===== src/rtl/avr_dmem_arbiter.sv =====
// Data-memory arbiter between CPU and aux port; DMEM_ARB_RR_EN selects round-robin over CPU priority.
// Grant/mem_* are combinational, read data returns the cycle after the grant; refused requesters hold.
`timescale 1ns/1ps

module avr_dmem_arbiter #(
  parameter int ADDR_W       = 11,
  parameter int DATA_W       = 8,
  parameter int STARVE_LIMIT = 3
) (
  input  logic              CLK,
  input  logic              RST,
  input  logic              cpu_req,
  input  logic              cpu_we,
  input  logic [ADDR_W-1:0] cpu_addr,
  input  logic [DATA_W-1:0] cpu_wdata,
  output logic              cpu_stall,
  output logic              cpu_rvalid,
  output logic [DATA_W-1:0] cpu_rdata,
  input  logic              aux_req,
  input  logic              aux_we,
  input  logic              aux_lock,
  input  logic [ADDR_W-1:0] aux_addr,
  input  logic [DATA_W-1:0] aux_wdata,
  output logic              aux_gnt,
  output logic              aux_rvalid,
  output logic [DATA_W-1:0] aux_rdata,
  output logic [ADDR_W-1:0] mem_addr,
  output logic              mem_we,
  output logic [DATA_W-1:0] mem_wdata,
  input  logic [DATA_W-1:0] mem_rdata
);

  typedef enum logic [1:0] {
    IDLE     = 2'd0,
    CPU_OWN  = 2'd1,
    AUX_OWN  = 2'd2,
    AUX_LOCK = 2'd3
  } state_t;

  state_t            state_q, state_d;
  logic              cpu_win, aux_win;
  logic              cpu_rd_q, cpu_rd_d;
  logic              aux_rd_q, aux_rd_d;
  logic [DATA_W-1:0] cpu_rdata_q, cpu_rdata_d;
  logic [DATA_W-1:0] aux_rdata_q, aux_rdata_d;

`ifndef DMEM_ARB_RR_EN
  localparam logic [3:0] LIMIT = 4'(STARVE_LIMIT);
  logic [3:0] starve_cnt_q, starve_cnt_d;
`endif

  always_comb begin
    cpu_win = 1'b0;
    aux_win = 1'b0;
    if (state_q == AUX_LOCK && aux_req) begin
      aux_win = 1'b1;
    end else begin
`ifdef DMEM_ARB_RR_EN
      if (cpu_req && aux_req) begin
        aux_win = (state_q == CPU_OWN);
        cpu_win = (state_q != CPU_OWN);
      end else begin
        cpu_win = cpu_req;
        aux_win = aux_req;
      end
`else
      // A CPU held off by the starvation limit still wins if aux has gone away.
      cpu_win = cpu_req && ((starve_cnt_q < LIMIT) || !aux_req);
      aux_win = aux_req && !cpu_win;
`endif
    end
  end

  always_comb begin
    state_d = IDLE;
    if (cpu_win)      state_d = CPU_OWN;
    else if (aux_win) state_d = aux_lock ? AUX_LOCK : AUX_OWN;
`ifndef DMEM_ARB_RR_EN
    starve_cnt_d = starve_cnt_q;
    if (!aux_req || aux_win)   starve_cnt_d = 4'd0;
    else if (starve_cnt_q < LIMIT) starve_cnt_d = starve_cnt_q + 4'd1;
`endif
  end

  always_comb begin
    mem_addr  = '0;
    mem_wdata = '0;
    mem_we    = 1'b0;
    if (aux_win) begin
      mem_addr  = aux_addr;
      mem_wdata = aux_wdata;
      mem_we    = aux_we;
    end else if (cpu_win) begin
      mem_addr  = cpu_addr;
      mem_wdata = cpu_wdata;
      mem_we    = cpu_we;
    end
  end

  assign cpu_stall = cpu_req & ~cpu_win;
  assign aux_gnt   = aux_win;

  // The owner tag doubles as rvalid; rdata follows memory while valid and holds otherwise.
  assign cpu_rd_d    = cpu_win & ~cpu_we;
  assign aux_rd_d    = aux_win & ~aux_we;
  assign cpu_rvalid  = cpu_rd_q;
  assign aux_rvalid  = aux_rd_q;
  assign cpu_rdata   = cpu_rd_q ? mem_rdata : cpu_rdata_q;
  assign aux_rdata   = aux_rd_q ? mem_rdata : aux_rdata_q;
  assign cpu_rdata_d = cpu_rdata;
  assign aux_rdata_d = aux_rdata;

  always_ff @(posedge CLK or negedge RST) begin
    if (!RST) begin
      state_q     <= IDLE;
      cpu_rd_q    <= 1'b0;
      aux_rd_q    <= 1'b0;
      cpu_rdata_q <= '0;
      aux_rdata_q <= '0;
`ifndef DMEM_ARB_RR_EN
      starve_cnt_q <= 4'd0;
`endif
    end else begin
      state_q     <= state_d;
      cpu_rd_q    <= cpu_rd_d;
      aux_rd_q    <= aux_rd_d;
      cpu_rdata_q <= cpu_rdata_d;
      aux_rdata_q <= aux_rdata_d;
`ifndef DMEM_ARB_RR_EN
      starve_cnt_q <= starve_cnt_d;
`endif
    end
  end

endmodule


===== config.mk =====
export PLATFORM = asap7
export DESIGN_NAME = avr_dmem_arbiter
export DESIGN_NICKNAME = d
export VERILOG_FILES = /design/src/rtl/avr_dmem_arbiter.sv
export SDC_FILE = /design/constraint.sdc
export NUM_CORES = 1
export LEC_CHECK = 0
export BUFFER_PORTS_ARGS = -buffer_cell BUFx2_ASAP7_75t_R
export CAP_MARGIN = 40
export CORE_MARGIN = 0.5
export CORE_UTILIZATION = 30
export CORNER = TC
export CTS_CLUSTER_SIZE = 8
export DETAILED_ROUTE_END_ITERATION = 12
export GPL_TIMING_DRIVEN = 0
export PLACE_DENSITY = 0.6
export SLEW_MARGIN = 0
export SYNTH_ARGS = -nofsm -noshare
export SYNTH_HDL_FRONTEND = slang
export SYNTH_SLANG_ARGS = --single-unit

===== constraint.sdc =====
# times in ps, capacitances in fF
create_clock -name CLK -period 310 [get_ports CLK]
set_input_delay 31 -clock CLK [delete_from_list [all_inputs] [get_ports CLK]]
set_output_delay 31 -clock CLK [all_outputs]
set_load 5 [all_outputs]

===== asap7_excerpts/config.mk =====
# Some lines of asap7/config.mk
# The design's config.mk overrides what is set with ?=.
export DONT_USE_CELLS          = *x1p*_ASAP7* *xp*_ASAP7*
export DONT_USE_CELLS          += SDF* ICG*
export MIN_ROUTING_LAYER       ?= M2
export MIN_CLK_ROUTING_LAYER   ?= M4
export MAX_ROUTING_LAYER       ?= M7

===== asap7_excerpts/tech.lef =====
# Some lines of asap7/lef/asap7_tech_1x_201209.lef
LAYER M1
  TYPE ROUTING ;
  DIRECTION VERTICAL ;
  PITCH 0.036 ;
  WIDTH 0.018 ;
END M1
LAYER M2
  TYPE ROUTING ;
  DIRECTION HORIZONTAL ;
  WIDTH 0.018 ;
  PITCH 0.045 0.036 ;
END M2
LAYER M3
  TYPE ROUTING ;
  DIRECTION VERTICAL ;
  PITCH 0.036 ;
  WIDTH 0.018 ;
END M3
LAYER M4
  TYPE ROUTING ;
  DIRECTION HORIZONTAL ;
  PITCH 0.048 ;
  WIDTH 0.024 ;
END M4
LAYER M5
  TYPE ROUTING ;
  DIRECTION VERTICAL ;
  PITCH 0.048 ;
  WIDTH 0.024 ;
END M5
LAYER M6
  TYPE ROUTING ;
  DIRECTION HORIZONTAL ;
  PITCH 0.064 ;
  WIDTH 0.032 ;
END M6
LAYER M7
  TYPE ROUTING ;
  DIRECTION VERTICAL ;
  PITCH 0.064 ;
  WIDTH 0.032 ;
  TYPE ROUTING ;
  DIRECTION VERTICAL ;
END M7
# Some lines of asap7/lef/asap7sc7p5t_28_R_1x_220121a.lef
SITE asap7sc7p5t
  CLASS CORE ;
  SIZE 0.054 BY 0.270 ;
END asap7sc7p5t

===== asap7_excerpts/setRC.tcl =====
# Some lines of asap7/setRC.tcl
# kohm/um and fF/um, for estimates until the routed wires are extracted.
set_layer_rc -layer M2 -resistance 4.62311E-02 -capacitance 1.84542E-01
set_layer_rc -layer M3 -resistance 3.63251E-02 -capacitance 1.53955E-01
set_layer_rc -layer M4 -resistance 2.03083E-02 -capacitance 1.89434E-01
set_layer_rc -layer M5 -resistance 1.93005E-02 -capacitance 1.71593E-01
set_layer_rc -layer M6 -resistance 1.18619E-02 -capacitance 1.76146E-01
set_layer_rc -layer M7 -resistance 1.25311E-02 -capacitance 1.47030E-01
set_wire_rc -signal -resistance 3.23151E-02 -capacitance 1.73323E-01
set_wire_rc -clock -resistance 5.13971E-02 -capacitance 1.44549E-01

===== asap7_excerpts/cells.lib =====
/* Parts of the Liberty data used for synthesis and timing (excerpt, values as in the source).
   Cells: for some kinds of gate, the type with the most total area after synthesis of run 1. It
   also covers part of the worst setup path after synthesis of run 1. Delay tables are given for
   some arcs of that path, cut to the rows and columns near its slews and loads. Where several
   tables fit an arc's edges, the slowest sets its delay; tables that set no delay on this path are
   left out. Units and nominal conditions, the same in each file, are given once. Other cells,
   attributes and tables are omitted. */
/* asap7/lib/NLDM/asap7sc7p5t_AO_RVT_TT_nldm_211120.lib.gz */
library (asap7sc7p5t_AO_RVT_TT_nldm_211120) {
  delay_model : table_lookup;
  capacitive_load_unit (1,ff);
  leakage_power_unit : "1pW";
  time_unit : "1ps";
  voltage_unit : "1V";
  nom_temperature : 25;
  nom_voltage : 0.7;
  operating_conditions (PVT_0P7V_25C) {
    process : 1;
    temperature : 25;
    voltage : 0.7;
  }
  lu_table_template (delay_template_7x7_x1) {
    variable_1 : input_net_transition;
    variable_2 : total_output_net_capacitance;
  }
  cell (AO32x1_ASAP7_75t_R) {
    area : 0.11664;
    leakage_power () {
      value : 118.948;
    }
    pin (Y) {
      direction : output;
      function : "(A1 * A2 * A3) + (B1 * B2)";
      timing () {
        related_pin : "B1";
        timing_sense : positive_unate;
        timing_type : combinational;
        when : "(A1 * A2 * !A3 * B2)";
        cell_rise (delay_template_7x7_x1) {
          index_1 ("10, 20");
          index_2 ("2.88, 5.76");
          values ( \
            "35.023, 46.9816", \
            "38.1013, 50.0674" \
          );
        }
      }
    }
    pin (A1) {
      direction : input;
      capacitance : 0.502399;
      rise_capacitance : 0.498511;
      fall_capacitance : 0.502399;
    }
    pin (A2) {
      direction : input;
      capacitance : 0.416872;
      rise_capacitance : 0.416872;
      fall_capacitance : 0.413182;
    }
    pin (A3) {
      direction : input;
      capacitance : 0.465327;
      rise_capacitance : 0.465327;
      fall_capacitance : 0.461051;
    }
    pin (B1) {
      direction : input;
      capacitance : 0.443051;
      rise_capacitance : 0.443051;
      fall_capacitance : 0.443037;
    }
    pin (B2) {
      direction : input;
      capacitance : 0.401133;
      rise_capacitance : 0.401133;
      fall_capacitance : 0.395474;
    }
  }
}
/* asap7/lib/NLDM/asap7sc7p5t_INVBUF_RVT_TT_nldm_220122.lib.gz */
library (asap7sc7p5t_INVBUF_RVT_TT_nldm_211120) {
  lu_table_template (delay_template_7x7_x1) {
    variable_1 : input_net_transition;
    variable_2 : total_output_net_capacitance;
  }
  cell (BUFx4f_ASAP7_75t_R) {
    area : 0.11664;
    pin (Y) {
      direction : output;
      function : "A";
      timing () {
        related_pin : "A";
        timing_sense : positive_unate;
        timing_type : combinational;
        cell_rise (delay_template_7x7_x1) {
          index_1 ("5, 10, 20, 40");
          index_2 ("2.88, 5.76, 11.52");
          values ( \
            "16.4517, 19.7201, 25.7617", \
            "18.1406, 21.4667, 27.5154", \
            "21.4466, 24.7324, 30.7449", \
            "26.5543, 29.9432, 36.0322" \
          );
        }
      }
    }
    pin (A) {
      direction : input;
      capacitance : 1.00419;
      rise_capacitance : 1.00419;
      fall_capacitance : 1.00375;
    }
  }
}
/* asap7/lib/NLDM/asap7sc7p5t_OA_RVT_TT_nldm_211120.lib.gz */
library (asap7sc7p5t_OA_RVT_TT_nldm_211120) {
  lu_table_template (delay_template_7x7_x1) {
    variable_1 : input_net_transition;
    variable_2 : total_output_net_capacitance;
  }
  cell (OA21x2_ASAP7_75t_R) {
    area : 0.10206;
    leakage_power () {
      value : 177.822;
    }
    pin (Y) {
      direction : output;
      function : "(A1 * B) + (A2 * B)";
      timing () {
        related_pin : "A2";
        timing_sense : positive_unate;
        timing_type : combinational;
        cell_rise (delay_template_7x7_x1) {
          index_1 ("10, 20, 40");
          index_2 ("2.88, 5.76, 11.52");
          values ( \
            "25.6327, 31.9927, 43.7654", \
            "28.7889, 35.1427, 46.9353", \
            "34.2161, 40.6171, 52.3912" \
          );
        }
      }
    }
    pin (A1) {
      direction : input;
      capacitance : 0.554684;
      rise_capacitance : 0.547145;
      fall_capacitance : 0.554684;
    }
    pin (A2) {
      direction : input;
      capacitance : 0.584891;
      rise_capacitance : 0.583924;
      fall_capacitance : 0.584891;
    }
    pin (B) {
      direction : input;
      capacitance : 0.572654;
      rise_capacitance : 0.572654;
      fall_capacitance : 0.565111;
    }
  }
  cell (OAI22x1_ASAP7_75t_R) {
    area : 0.1458;
    pin (Y) {
      direction : output;
      function : "(!A1 * !A2) + (!B1 * !B2)";
      timing () {
        related_pin : "B1";
        timing_sense : negative_unate;
        timing_type : combinational;
        when : "(A1 * A2 * !B2)";
        cell_rise (delay_template_7x7_x1) {
          index_1 ("20, 40");
          index_2 ("1.44, 2.88, 5.76");
          values ( \
            "18.9829, 24.6691, 35.9012", \
            "23.5159, 29.8229, 41.0828" \
          );
        }
      }
    }
    pin (A1) {
      direction : input;
      capacitance : 1.07027;
      rise_capacitance : 1.05422;
      fall_capacitance : 1.07027;
    }
    pin (A2) {
      direction : input;
      capacitance : 1.2082;
      rise_capacitance : 1.2082;
      fall_capacitance : 1.20629;
    }
    pin (B1) {
      direction : input;
      capacitance : 0.978748;
      rise_capacitance : 0.977069;
      fall_capacitance : 0.978748;
    }
    pin (B2) {
      direction : input;
      capacitance : 1.12179;
      rise_capacitance : 1.12179;
      fall_capacitance : 1.1063;
    }
  }
}
/* asap7/lib/NLDM/asap7sc7p5t_SEQ_RVT_TT_nldm_220123.lib */
library (asap7sc7p5t_SEQ_RVT_TT_nldm_220123) {
  lu_table_template (delay_template_7x7) {
    variable_1 : input_net_transition;
    variable_2 : total_output_net_capacitance;
  }
  cell (DFFASRHQNx1_ASAP7_75t_R) {
    area : 0.37908;
    leakage_power () {
      value : 288.555;
    }
    pin (QN) {
      direction : output;
      function : "IQN";
      timing () {
        related_pin : "CLK";
        timing_sense : non_unate;
        timing_type : rising_edge;
        cell_fall (delay_template_7x7) {
          index_1 ("5, 10");
          index_2 ("0.72, 1.44, 2.88");
          values ( \
            "52.3163, 58.133, 67.2161", \
            "54.0278, 59.8579, 68.9454" \
          );
        }
      }
    }
    pin (CLK) {
      direction : input;
      capacitance : 0.462899;
      rise_capacitance : 0.462899;
      fall_capacitance : 0.461096;
    }
    pin (D) {
      direction : input;
      capacitance : 0.561679;
      rise_capacitance : 0.561679;
      fall_capacitance : 0.558755;
    }
    pin (RESETN) {
      direction : input;
      capacitance : 0.73979;
      rise_capacitance : 0.73979;
      fall_capacitance : 0.737324;
    }
    pin (SETN) {
      direction : input;
      capacitance : 1.07945;
      rise_capacitance : 1.07724;
      fall_capacitance : 1.07945;
    }
    ff (IQN,IQNN) {
      clear : "!SETN";
      clocked_on : "CLK";
      next_state : "!D";
      preset : "!RESETN";
    }
  }
}
/* asap7/lib/NLDM/asap7sc7p5t_SIMPLE_RVT_TT_nldm_211120.lib.gz */
library (asap7sc7p5t_SIMPLE_RVT_TT_nldm_211120) {
  cell (NAND2x1_ASAP7_75t_R) {
    area : 0.08748;
    leakage_power () {
      value : 91.2355;
    }
    pin (Y) {
      direction : output;
      function : "(!A) + (!B)";
    }
    pin (A) {
      direction : input;
      capacitance : 0.990183;
      rise_capacitance : 0.990183;
      fall_capacitance : 0.953971;
    }
    pin (B) {
      direction : input;
      capacitance : 0.990331;
      rise_capacitance : 0.988843;
      fall_capacitance : 0.990331;
    }
  }
}

Cells and area after synthesis of run 1, for the excerpt's cell types
{"lib_cell": "DFFASRHQNx1", "count": 22, "total_area_um2": 8.340}
{"lib_cell": "OA21x2", "count": 16, "total_area_um2": 1.633}
{"lib_cell": "NAND2x1", "count": 18, "total_area_um2": 1.575}
{"lib_cell": "AO32x1", "count": 12, "total_area_um2": 1.400}
{"lib_cell": "OAI22x1", "count": 1, "total_area_um2": 0.146}
{"lib_cell": "BUFx4f", "count": 1, "total_area_um2": 0.117}
{"lib_cell": "other types (10)", "count": 30, "total_area_um2": 2.931}
{"lib_cell": "all cells", "count": 100, "total_area_um2": 16.140}

Slew, load and delay along the worst setup path after synthesis of run 1
OpenSTA, ideal clock, no wires.
{"block": "synth_path_start", "kind": "register -> output", "launch_clk_at_ps": 0.0}
{"lib_cell": "DFFASRHQNx1", "arc": "CLK to QN", "edges": "rise to fall", "in_slew_ps": 0.0, "load_cap_fF": 2.51, "cell_delay_ps": 63.1}
{"lib_cell": "OAI22x1", "arc": "B1 to Y", "edges": "fall to rise", "in_slew_ps": 35.5, "load_cap_fF": 2.13, "cell_delay_ps": 25.4}
{"lib_cell": "OA21x2", "arc": "A2 to Y", "edges": "rise to rise", "in_slew_ps": 34.8, "load_cap_fF": 3.09, "cell_delay_ps": 33.3}
{"lib_cell": "BUFx4f", "arc": "A to Y", "edges": "rise to rise", "in_slew_ps": 19.5, "load_cap_fF": 4.43, "cell_delay_ps": 23.1}
{"lib_cell": "AO32x1", "arc": "B1 to Y", "edges": "rise to rise", "in_slew_ps": 14.0, "load_cap_fF": 5.00, "cell_delay_ps": 45.1}
{"block": "synth_capture", "arrival_time_ps": 189.9, "required_time_ps": 279.0, "setup_slack_ps": 89.1}

==> out/metrics.cfg, run 1 <==
[run_status]
outcome = completed

[floorplan]
core.rowCount = 27
start_util_pct = 30.4
dieArea_um2 = 69.5
die_h_um = 8.33
core-area_um2 = 53.1
die_width_um = 8.33
ios = 93

[power_and_ir_drop]
power_density_mw_per_mm2 = 9190
seqPwrFrac_pct = 35.9
intPower_mw = 0.157
p_total_mw = 0.249
power.switching_mw = 0.0925
comb_power_share_pct = 45.9
leakage_nw = 20.0
switching_share_pct = 37.1
power_frac_clock_pct = 18.1
ir_drop_v = 0.00166

[cells_and_area]
areaGrowthSynthToFinish_pct = 67.8
diodes = 0
fill_cells = 297
fin_area_um2 = 27.1
multi_input_area_um2 = 6.60
drive_gt1_share_pct = 62.9
seqCellArea_um2 = 8.34
fin_nets = 278

[detailed_routing]
wl_per_cell_um = 1.49
drt_pre_antenna_iters = 4
vias = 1575
drtIter0Drc = 16
viasPerCell = 5.67
ant_nets = 0
route.detailed.drc = 0
drt_wl_total_um = 413

[synthesis]
synth_cells = 100
ys_ff_latch = 22
synth_ff_type = DFFASRHQNx1
ys_top_cells_by_area = DFFASRHQNx1 52%, OA21x2 10%, NAND2x1 9.8%
yosysTopAreaCell = DFFASRHQNx1
syn_area_per_cell_um2 = 0.161
synthArstFlopShare_pct = 100
synth_top_area_share_pct = 51.7
syn-cell-area_um2 = 16.1
synth.top_cells.by_count = 22 x DFFASRHQNx1, 18 x NAND2x1, 16 x OA21x2
synth.distinct_cells = 16
yosys_warnings = 1
synth_seq_area_share_pct = 51.7
yosysMostFrequentCell = DFFASRHQNx1

[timing]
min_period_over_period_pct = 98.4
setup_violations = 0
fin_tns_setup_ps = 0
min_period_ps = 305
fin_ws_ps = 4.87
slew_headroom_pct = 70.5
slew_violations = 0
worst_pin_slew_ps = 94.3
clock.fmax_mhz = 3280
finalHoldViolCount = 0
fin_worst_skew_ps = 4.28
rsz0062_at_grt = true

[clock_network]
cts_tree = built
clkTransAtPathRegs_ps = 37
clk_path_buf_depth = 2
h-tree-depth = 1
clkSinkCount = 22
clock_latency_ps = 47
root_buffer = BUFx2
cts_made_buffers = 3

[global_route]
gr-total-overflow = 0
grt_max_degree = 23
first_global_vias = 1543
track_usage_pct = 7.29
grt_pass1_wl_um = 653

[placed_design]
dpl.hpwl_um = 323
routabilityCongestion = 0.601
post-place-ws_ps = 59.4
io_buffers = 92
postPlaceCellArea_um2 = 25.3

[worst_setup_path]
crit_path_end_kind = output port
reg2reg_depth = 4
crit_type = reg2out
required_ps = 279
cp_max_fo = 11
start_kind = register
cp.arrival_ps = 274

[min_path]
worstHoldPathCells = 2
min_path_type = in2reg

[job]
drv_cap = 0

==> metrics by stage <==
step / util, % / hold WS, ps / cells
3_5_place_dp: 47.7 / 48.4 / 267
2_1_floorplan: - / 9.84 / 121
5_1_grt: 51.0 / 0.193 / 278
4_1_cts: 48.8 / 1.69 / 274
3_3_place_gp: 47.7 / 48.8 / 267
6_report: 51.0 / 2.30 / 278
==> placed cells by master (no fill, tap or decap) <==
master and instances:
AND2x2 1, AND3x1 2, AND4x2 2, AO22x1 1, AO32x1 12, AO32x2 8
BUFx2 88, BUFx3 12, BUFx6f 12, BUFx8 1, DFFASRHQNx1 22, INVx1 5
NAND2x1 17, NAND2x2 1, OA21x2 16, OAI21x1 1, OAI22x1 1, TIEHIx1 22
==> cell type report <==
class | instances | area share, %
clock buffer | 4 | 1.45
timing repair buffer | 99 | 29.4
tie | 22 | 3.55
tap | 54 | 5.81
sequential | 22 | 30.8
buffer | 10 | 3.77
multi-input combinational | 62 | 24.4
inverter | 5 | 0.807
==> final timing paths <==
kind,from,slack (ps),to
max in group asynchronous,RST,279,cpu_rdata_q[0]
min in group asynchronous,RST,5,cpu_rdata_q[7]
min reg2reg,cpu_rdata_q[4],52,cpu_rdata_q[4]
max,starve_cnt_q[0],5,mem_addr[6]
min,mem_rdata[6],2,cpu_rdata_q[6]
max reg2reg,starve_cnt_q[0],99,aux_rvalid
==> worst max-delay path, stage by stage (launching register included) <==
cell         delay [ps]
DFFASRHQNx1          78
OAI22x1              35
OA21x2               37
BUFx6f               23
AO32x2               31
BUFx6f               20
==> sequential cells by signal, indices dropped and copies added (netlist names) <==
signal,flops
aux_rdata_q,8
cpu_rdata_q,8
starve_cnt_q,2
state_q,2
aux_rvalid,1
cpu_rvalid,1
==> power groups by stage <==
stage / logic, mW / clock network [mW] / registers, mW
2_1_floorplan: 0.0699 / 0 / 0.0916
3_3_place_gp: 0.106 / 0 / 0.0918
3_5_place_dp: 0.106 / 0 / 0.0921
4_1_cts: 0.107 / 0.0458 / 0.0895
5_1_grt: 0.118 / 0.0483 / 0.0899
6_report: 0.114 / 0.0452 / 0.0894
==> layer usage <==
metal	track usage, %	share of wire, %	up-vias	routed length [um]
M1	-	-	596	-
M2	15.1	36	808	149
M3	13.7	43	154	179
M4	5.83	19	17	77
M5	1.14	1.7	0	7
M6	0	0	0	0
M7	0	0	-	0
==> what timing repair did <==
item / CTS / global route
endpoints found under the setup margin: 0 / 16
hold buffers: 3 / 3
hold endpoints to repair: 24 / 3
gates resized for setup: 0 / 37
setup buffers: 0 / 1
==> cell families after synthesis <==
family | share of synthesized area, %
AND/OR/NAND/NOR | 12.8
flip-flops | 51.7
buffers and inverters | 7.50
other | 0.271
AO/OA/AOI/OAI | 27.7
Power figures use the tool's default switching activity.
==> inputs of run 2 (changes only) <==
--- a/config.mk
+++ b/config.mk
@@ -13,7 +13,7 @@
 export CTS_CLUSTER_SIZE = 8
 export DETAILED_ROUTE_END_ITERATION = 12
 export GPL_TIMING_DRIVEN = 0
-export PLACE_DENSITY = 0.6
+export PLACE_DENSITY = 0.62
 export SLEW_MARGIN = 0
 export SYNTH_ARGS = -nofsm -noshare
 export SYNTH_HDL_FRONTEND = slang
==> constraint.sdc (replaced) <==
# times in ps, capacitances in fF
create_clock -name CLK -period 250 [get_ports CLK]
set_input_delay 25 -clock CLK [delete_from_list [all_inputs] [get_ports CLK]]
set_output_delay 25 -clock CLK [all_outputs]
set_load 5 [all_outputs]
==> run 2 against run 1 <==
The run now ends with setup timing unresolved. Count of clock-buffer cells in the layout down 1. Power is 30% higher. Global-route usage rose by 0.61 points. Clock skew grew 1.1 ps. Clock power is essentially flat. Largest power group unchanged.
==> out/metrics.cfg, run 2 (synthesis gave the netlist of run 1 again) <==
[timing]
min_period_over_period_pct = 117
finalHoldViolCount = 0
fin_ws_ps = -41.6
min_period_ps = 292
worst_pin_slew_ps = 91.3
slew_headroom_pct = 71.5
fin_worst_skew_ps = 5.34
rsz0062_at_grt = true
slew_violations = 0
clock.fmax_mhz = 3430
setup_violations = 21

[clock_network]
root_buffer = BUFx2
clkSinkCount = 22
clk_path_buf_depth = 2
cts_tree = built
cts_made_buffers = 3
clkTransAtPathRegs_ps = 38
h-tree-depth = 1
clock_latency_ps = 48

[cells_and_area]
drive_gt1_share_pct = 66.1
top_regs = aux_rdata_q: 8 flops, cpu_rdata_q: 8 flops
areaGrowthSynthToFinish_pct = 85.5
fin_nets = 296
final_core_util_pct = 56.4
diodes = 0
final_cell_mix = 74 x BUFx2, 27 x BUFx3, 25 x BUFx6f
final_common_cell = BUFx2

[run_status]
violations = setup timing
outcome = finished, violations left

[floorplan]
die_h_um = 8.33
dieArea_um2 = 69.5
core.rowCount = 27
core-area_um2 = 53.1
start_util_pct = 30.4
die_width_um = 8.33
ios = 93

[power_and_ir_drop]
comb_power_share_pct = 51.7
power.switching_mw = 0.121
leakage_nw = 25.2
power_frac_clock_pct = 14.0
p_total_mw = 0.324
ir_drop_v = 0.00227
intPower_mw = 0.203
seqPwrFrac_pct = 34.2
switching_share_pct = 37.2
power_density_mw_per_mm2 = 10800

[worst_setup_path]
start_kind = register
r2r-start = starve_cnt_q[1]
required_ps = 225
crit_start = starve_cnt_q[1]
slowest_delay_ps = 71
crit_type = reg2out
worstPathBufferInverterCount = 2
slowest_stage = DFFASRHQNx1
cp_max_fo = 10
crit_path_end_kind = output port
path_cells = OAI22x1 > OA21x2 > BUFx6f > AO32x1 > BUFx3
cp.arrival_ps = 267
cp_top_family = compound AO/OA/AOI/OAI gates

[detailed_routing]
drt_pre_antenna_iters = 4
route.detailed.drc = 0
drtIter0Drc = 26
drt_wl_total_um = 442
viasPerCell = 5.53
ant_nets = 0
wl_per_cell_um = 1.49
vias = 1636

[placed_design]
io_buffers = 92
dpl.hpwl_um = 324
routabilityCongestion = 0.589
post-place-ws_ps = 4.02

[global_route]
gr-total-overflow = 0
first_global_vias = 1737
track_usage_pct = 7.90
grt_max_degree = 23
grt_pass1_wl_um = 710

[job]
drv_cap = 0

[min_path]
min_from = cpu_we
min_path_type = in2reg

## run 2: per-stage QoR
stage                     instances  area, um2  TNS (ps)  hold WS (ps)
after floorplan                 121       17.1         0          3.84
after global placement          267       25.3         0          42.1
after detailed placement        267       25.3         0          42.5
after CTS                       293       28.8      -805          5.55
after global routing            296       29.9      -956          4.55
final                           296       29.9      -734          6.04
## run 2: path summary, 6_finish.rpt
kind	endpoint	slack, ps	cells after the start
setup / recovery	mem_wdata[7]	-42	5
min in group asynchronous	cpu_rdata_q[4]	16	3
max in group asynchronous	aux_rdata_q[7]	209	3
hold reg to reg	cpu_rdata_q[4]	53	1
hold / removal	cpu_rvalid	6	4
setup reg to reg	aux_rvalid	32	5
## run 2: layout make-up
type,count,area [um2]
Timing Repair Buffer,117,10.4
Inverter,5,0.233
Multi-Input combinational cell,62,6.60
Sequential cell,22,8.34
Tap cell,54,1.57
Clock buffer,3,0.219
Tie cell,22,0.962
Fill cell,273,23.2
Clock inverter,1,0.0729
Buffer,10,1.55
## run 2: worst reg2reg max path: cells and delay by family, from the launching register on
kind | cells | stage delay (ps)
and+or+nand+nor | 1 | 19
buffers and inverters | 2 | 43
AOI/OAI and AO/OA | 2 | 70
DFF | 1 | 71
## run 2: metal layers
| metal | routed length (um) | part of all wire (%) | global-route usage (%) | up-vias |
|---|---|---|---|---|
| M7 | 0 | 0 | 0 | - |
| M6 | 0 | 0 | 0 | 0 |
| M5 | 7 | 1.6 | 1.27 | 0 |
| M4 | 69 | 16 | 4.86 | 19 |
| M3 | 209 | 47 | 16.4 | 145 |
| M2 | 156 | 35 | 15.8 | 840 |
| M1 | - | - | - | 632 |
## run 2: power by group through the flow
| stage | sequential, mW | clock (mW) | combinational (mW) |
|---|---|---|---|
| 3_5_place_dp | 0.114 | 0 | 0.132 |
| 4_1_cts | 0.111 | 0.0470 | 0.153 |
| 2_1_floorplan | 0.114 | 0 | 0.0867 |
| 5_1_grt | 0.111 | 0.0495 | 0.173 |
| 6_report | 0.111 | 0.0455 | 0.168 |
| 3_3_place_gp | 0.114 | 0 | 0.132 |
## run 2: timing repair
action,4_1_cts,5_1_grt
hold buffers,14,0
setup endpoints to repair,38,36
gates cloned,0,0
setup buffers,8,3
gates resized for setup,59,30
pin swaps,5,2
endpoints found under the hold margin,43,0
==> inputs of run 3 (changes only) <==
--- a/config.mk
+++ b/config.mk
@@ -5,15 +5,15 @@
 export SDC_FILE = /design/constraint.sdc
 export NUM_CORES = 1
 export LEC_CHECK = 0
-export BUFFER_PORTS_ARGS = -buffer_cell BUFx2_ASAP7_75t_R
 export CAP_MARGIN = 40
 export CORE_MARGIN = 0.5
-export CORE_UTILIZATION = 30
+export CORE_UTILIZATION = 40
 export CORNER = TC
 export CTS_CLUSTER_SIZE = 8
 export DETAILED_ROUTE_END_ITERATION = 12
+export DONT_BUFFER_PORTS = 1
 export GPL_TIMING_DRIVEN = 0
-export PLACE_DENSITY = 0.62
+export PLACE_DENSITY = 0.57
 export SLEW_MARGIN = 0
 export SYNTH_ARGS = -nofsm -noshare
 export SYNTH_HDL_FRONTEND = slang
==> run 3 against run 2 <==
The run still ends with setup timing unresolved. Power fell by 21%. Critical path type unchanged. First-iteration DRC count is 15% lower. Clock skew down 1.7 ps. Via count down 24%. Sequential share of layout area increased by 13 points. Setup slack gained 13 ps. Hold slack lost 4.4 ps. Core utilization down 3.4 points. Highest routed layer unchanged.
==> out/metrics.cfg, run 3 (synthesis gave the netlist of run 1 again) <==
[worst_setup_path]
path_cells = OAI22x1 > NAND2x1 > BUFx6f > AO32x1
start_kind = register
cp.arrival_ps = 254
r2r_end = starve_cnt_q[0]
r2r-start = starve_cnt_q[0]
required_ps = 225
slowest_stage = DFFASRHQNx1
rrSetupSlack_ps = 33
slowest_delay_ps = 70
crit_path_end_kind = output port
cp_max_fo = 10
reg2reg_depth = 5
crit_type = reg2out

[global_route]
grt_pass1_wl_um = 490
track_usage_pct = 7.28
gr-total-overflow = 0
first_global_vias = 1265
grt_max_degree = 23

[power_and_ir_drop]
power_density_mw_per_mm2 = 12400
leakage_nw = 13.3
ir_drop_v = 0.00258

[detailed_routing]
drt_pre_antenna_iters = 3
viasPerCell = 6.42
drt_wl_total_um = 341
vias = 1239
route.detailed.drc = 0
wl_per_cell_um = 1.77
ant_nets = 0
drtIter0Drc = 22

[timing]
worst_pin_slew_ps = 94.0
fin_ws_ps = -28.7
rsz0062_at_grt = true
fin_tns_setup_ps = -487
min_period_over_period_pct = 111
finalHoldViolCount = 0
min_period_ps = 279
clock.fmax_mhz = 3590
fin_worst_skew_ps = 3.61
setup_violations = 20
slew_violations = 0
slew_headroom_pct = 70.6

[cells_and_area]
seqCellArea_um2 = 8.34
drive_gt1_share_pct = 46.3
fin_nets = 202
areaGrowthSynthToFinish_pct = 27.6
fin_area_um2 = 20.6
final_common_cell = BUFx2
top_regs = aux_rdata_q: 8 flops, cpu_rdata_q: 8 flops
multi_input_area_um2 = 6.60
fill_cells = 207
final_cell_mix = 25 x BUFx2, 22 x DFFASRHQNx1, 22 x TIEHIx1
diodes = 0

[clock_network]
cts_made_buffers = 3
h-tree-depth = 1
clk_path_buf_depth = 2
clkTransAtPathRegs_ps = 34
cts_tree = built
root_buffer = BUFx2
clkSinkCount = 22
clock_latency_ps = 46

[placed_design]
post-place-ws_ps = 24.0
routabilityCongestion = 0.529
io_buffers = 0
dpl.hpwl_um = 253
postPlaceCellArea_um2 = 18.4

[min_path]
min_path_type = in2async

[run_status]
violations = setup timing
outcome = finished, violations left

[floorplan]
core-area_um2 = 38.9
core.rowCount = 23
die_width_um = 7.35
ios = 93
dieArea_um2 = 54.1
die_h_um = 7.35
start_util_pct = 41.5

[job]
drv_cap = 0

-- run 3: cell type report --
type / count / area share [%]
sequential: 22 / 40.5
multi-input combinational: 62 / 32.1
timing repair buffer: 24 / 8.78
tap: 46 / 6.52
buffer: 9 / 5.24
tie: 22 / 4.67
inverter: 5 / 1.13
clock buffer: 3 / 1.06
-- run 3: how the worst max path moves through the flow --
stage / depth (start not counted) / from / end
global placement: 4 / starve_cnt_q[0] / mem_wdata[5]
global route: 4 / starve_cnt_q[1] / mem_addr[8]
detailed placement: 4 / starve_cnt_q[0] / mem_wdata[3]
CTS: 4 / starve_cnt_q[1] / mem_wdata[3]
floorplan: 4 / starve_cnt_q[0] / mem_addr[0]
finish: 4 / starve_cnt_q[1] / mem_wdata[5]
-- run 3: per-layer routing --
metal	GRT usage [%]	routed length, um	up-vias
M3	14.6	154	124
M6	0	0	0
M7	0	0	-
M5	1.90	43	0
M4	5.05	40	72
M2	14.1	102	600
M1	-	-	443
-- run 3: repair_timing --
item                                    in CTS  in global routing
resized for setup                            8                  3
setup buffers                                2                  2
endpoints found under the hold margin       44                  1
endpoints found under the setup margin      32                 31
hold buffers                                19                  1
pin swaps                                    1                  1
-- run 3: worst max-delay path, delay by kind of cell, from the launching register on --
family          cells  cell delay [ps]
compound gates      2               78
flops               1               70
simple gates        1               28
buf+inv             1               29
-- run 3: metrics by stage --
step                      power, mW  hold slack (ps)  instances  utilization (%)
after global placement        0.205             4.11        167             47.3
after floorplan               0.200             3.84        121                -
final                         0.255             1.64        193             52.9
after detailed placement      0.206             4.08        167             47.3
after CTS                     0.254            0.883        190             52.1
after global routing          0.263             2.25        193             52.9
-- run 3: report_power, final --
group / internal (mW) / switching (mW)
combinational: 0.0339 / 0.0687
sequential: 0.105 / 0.00640
clock: 0.0126 / 0.0284
total: 0.151 / 0.103
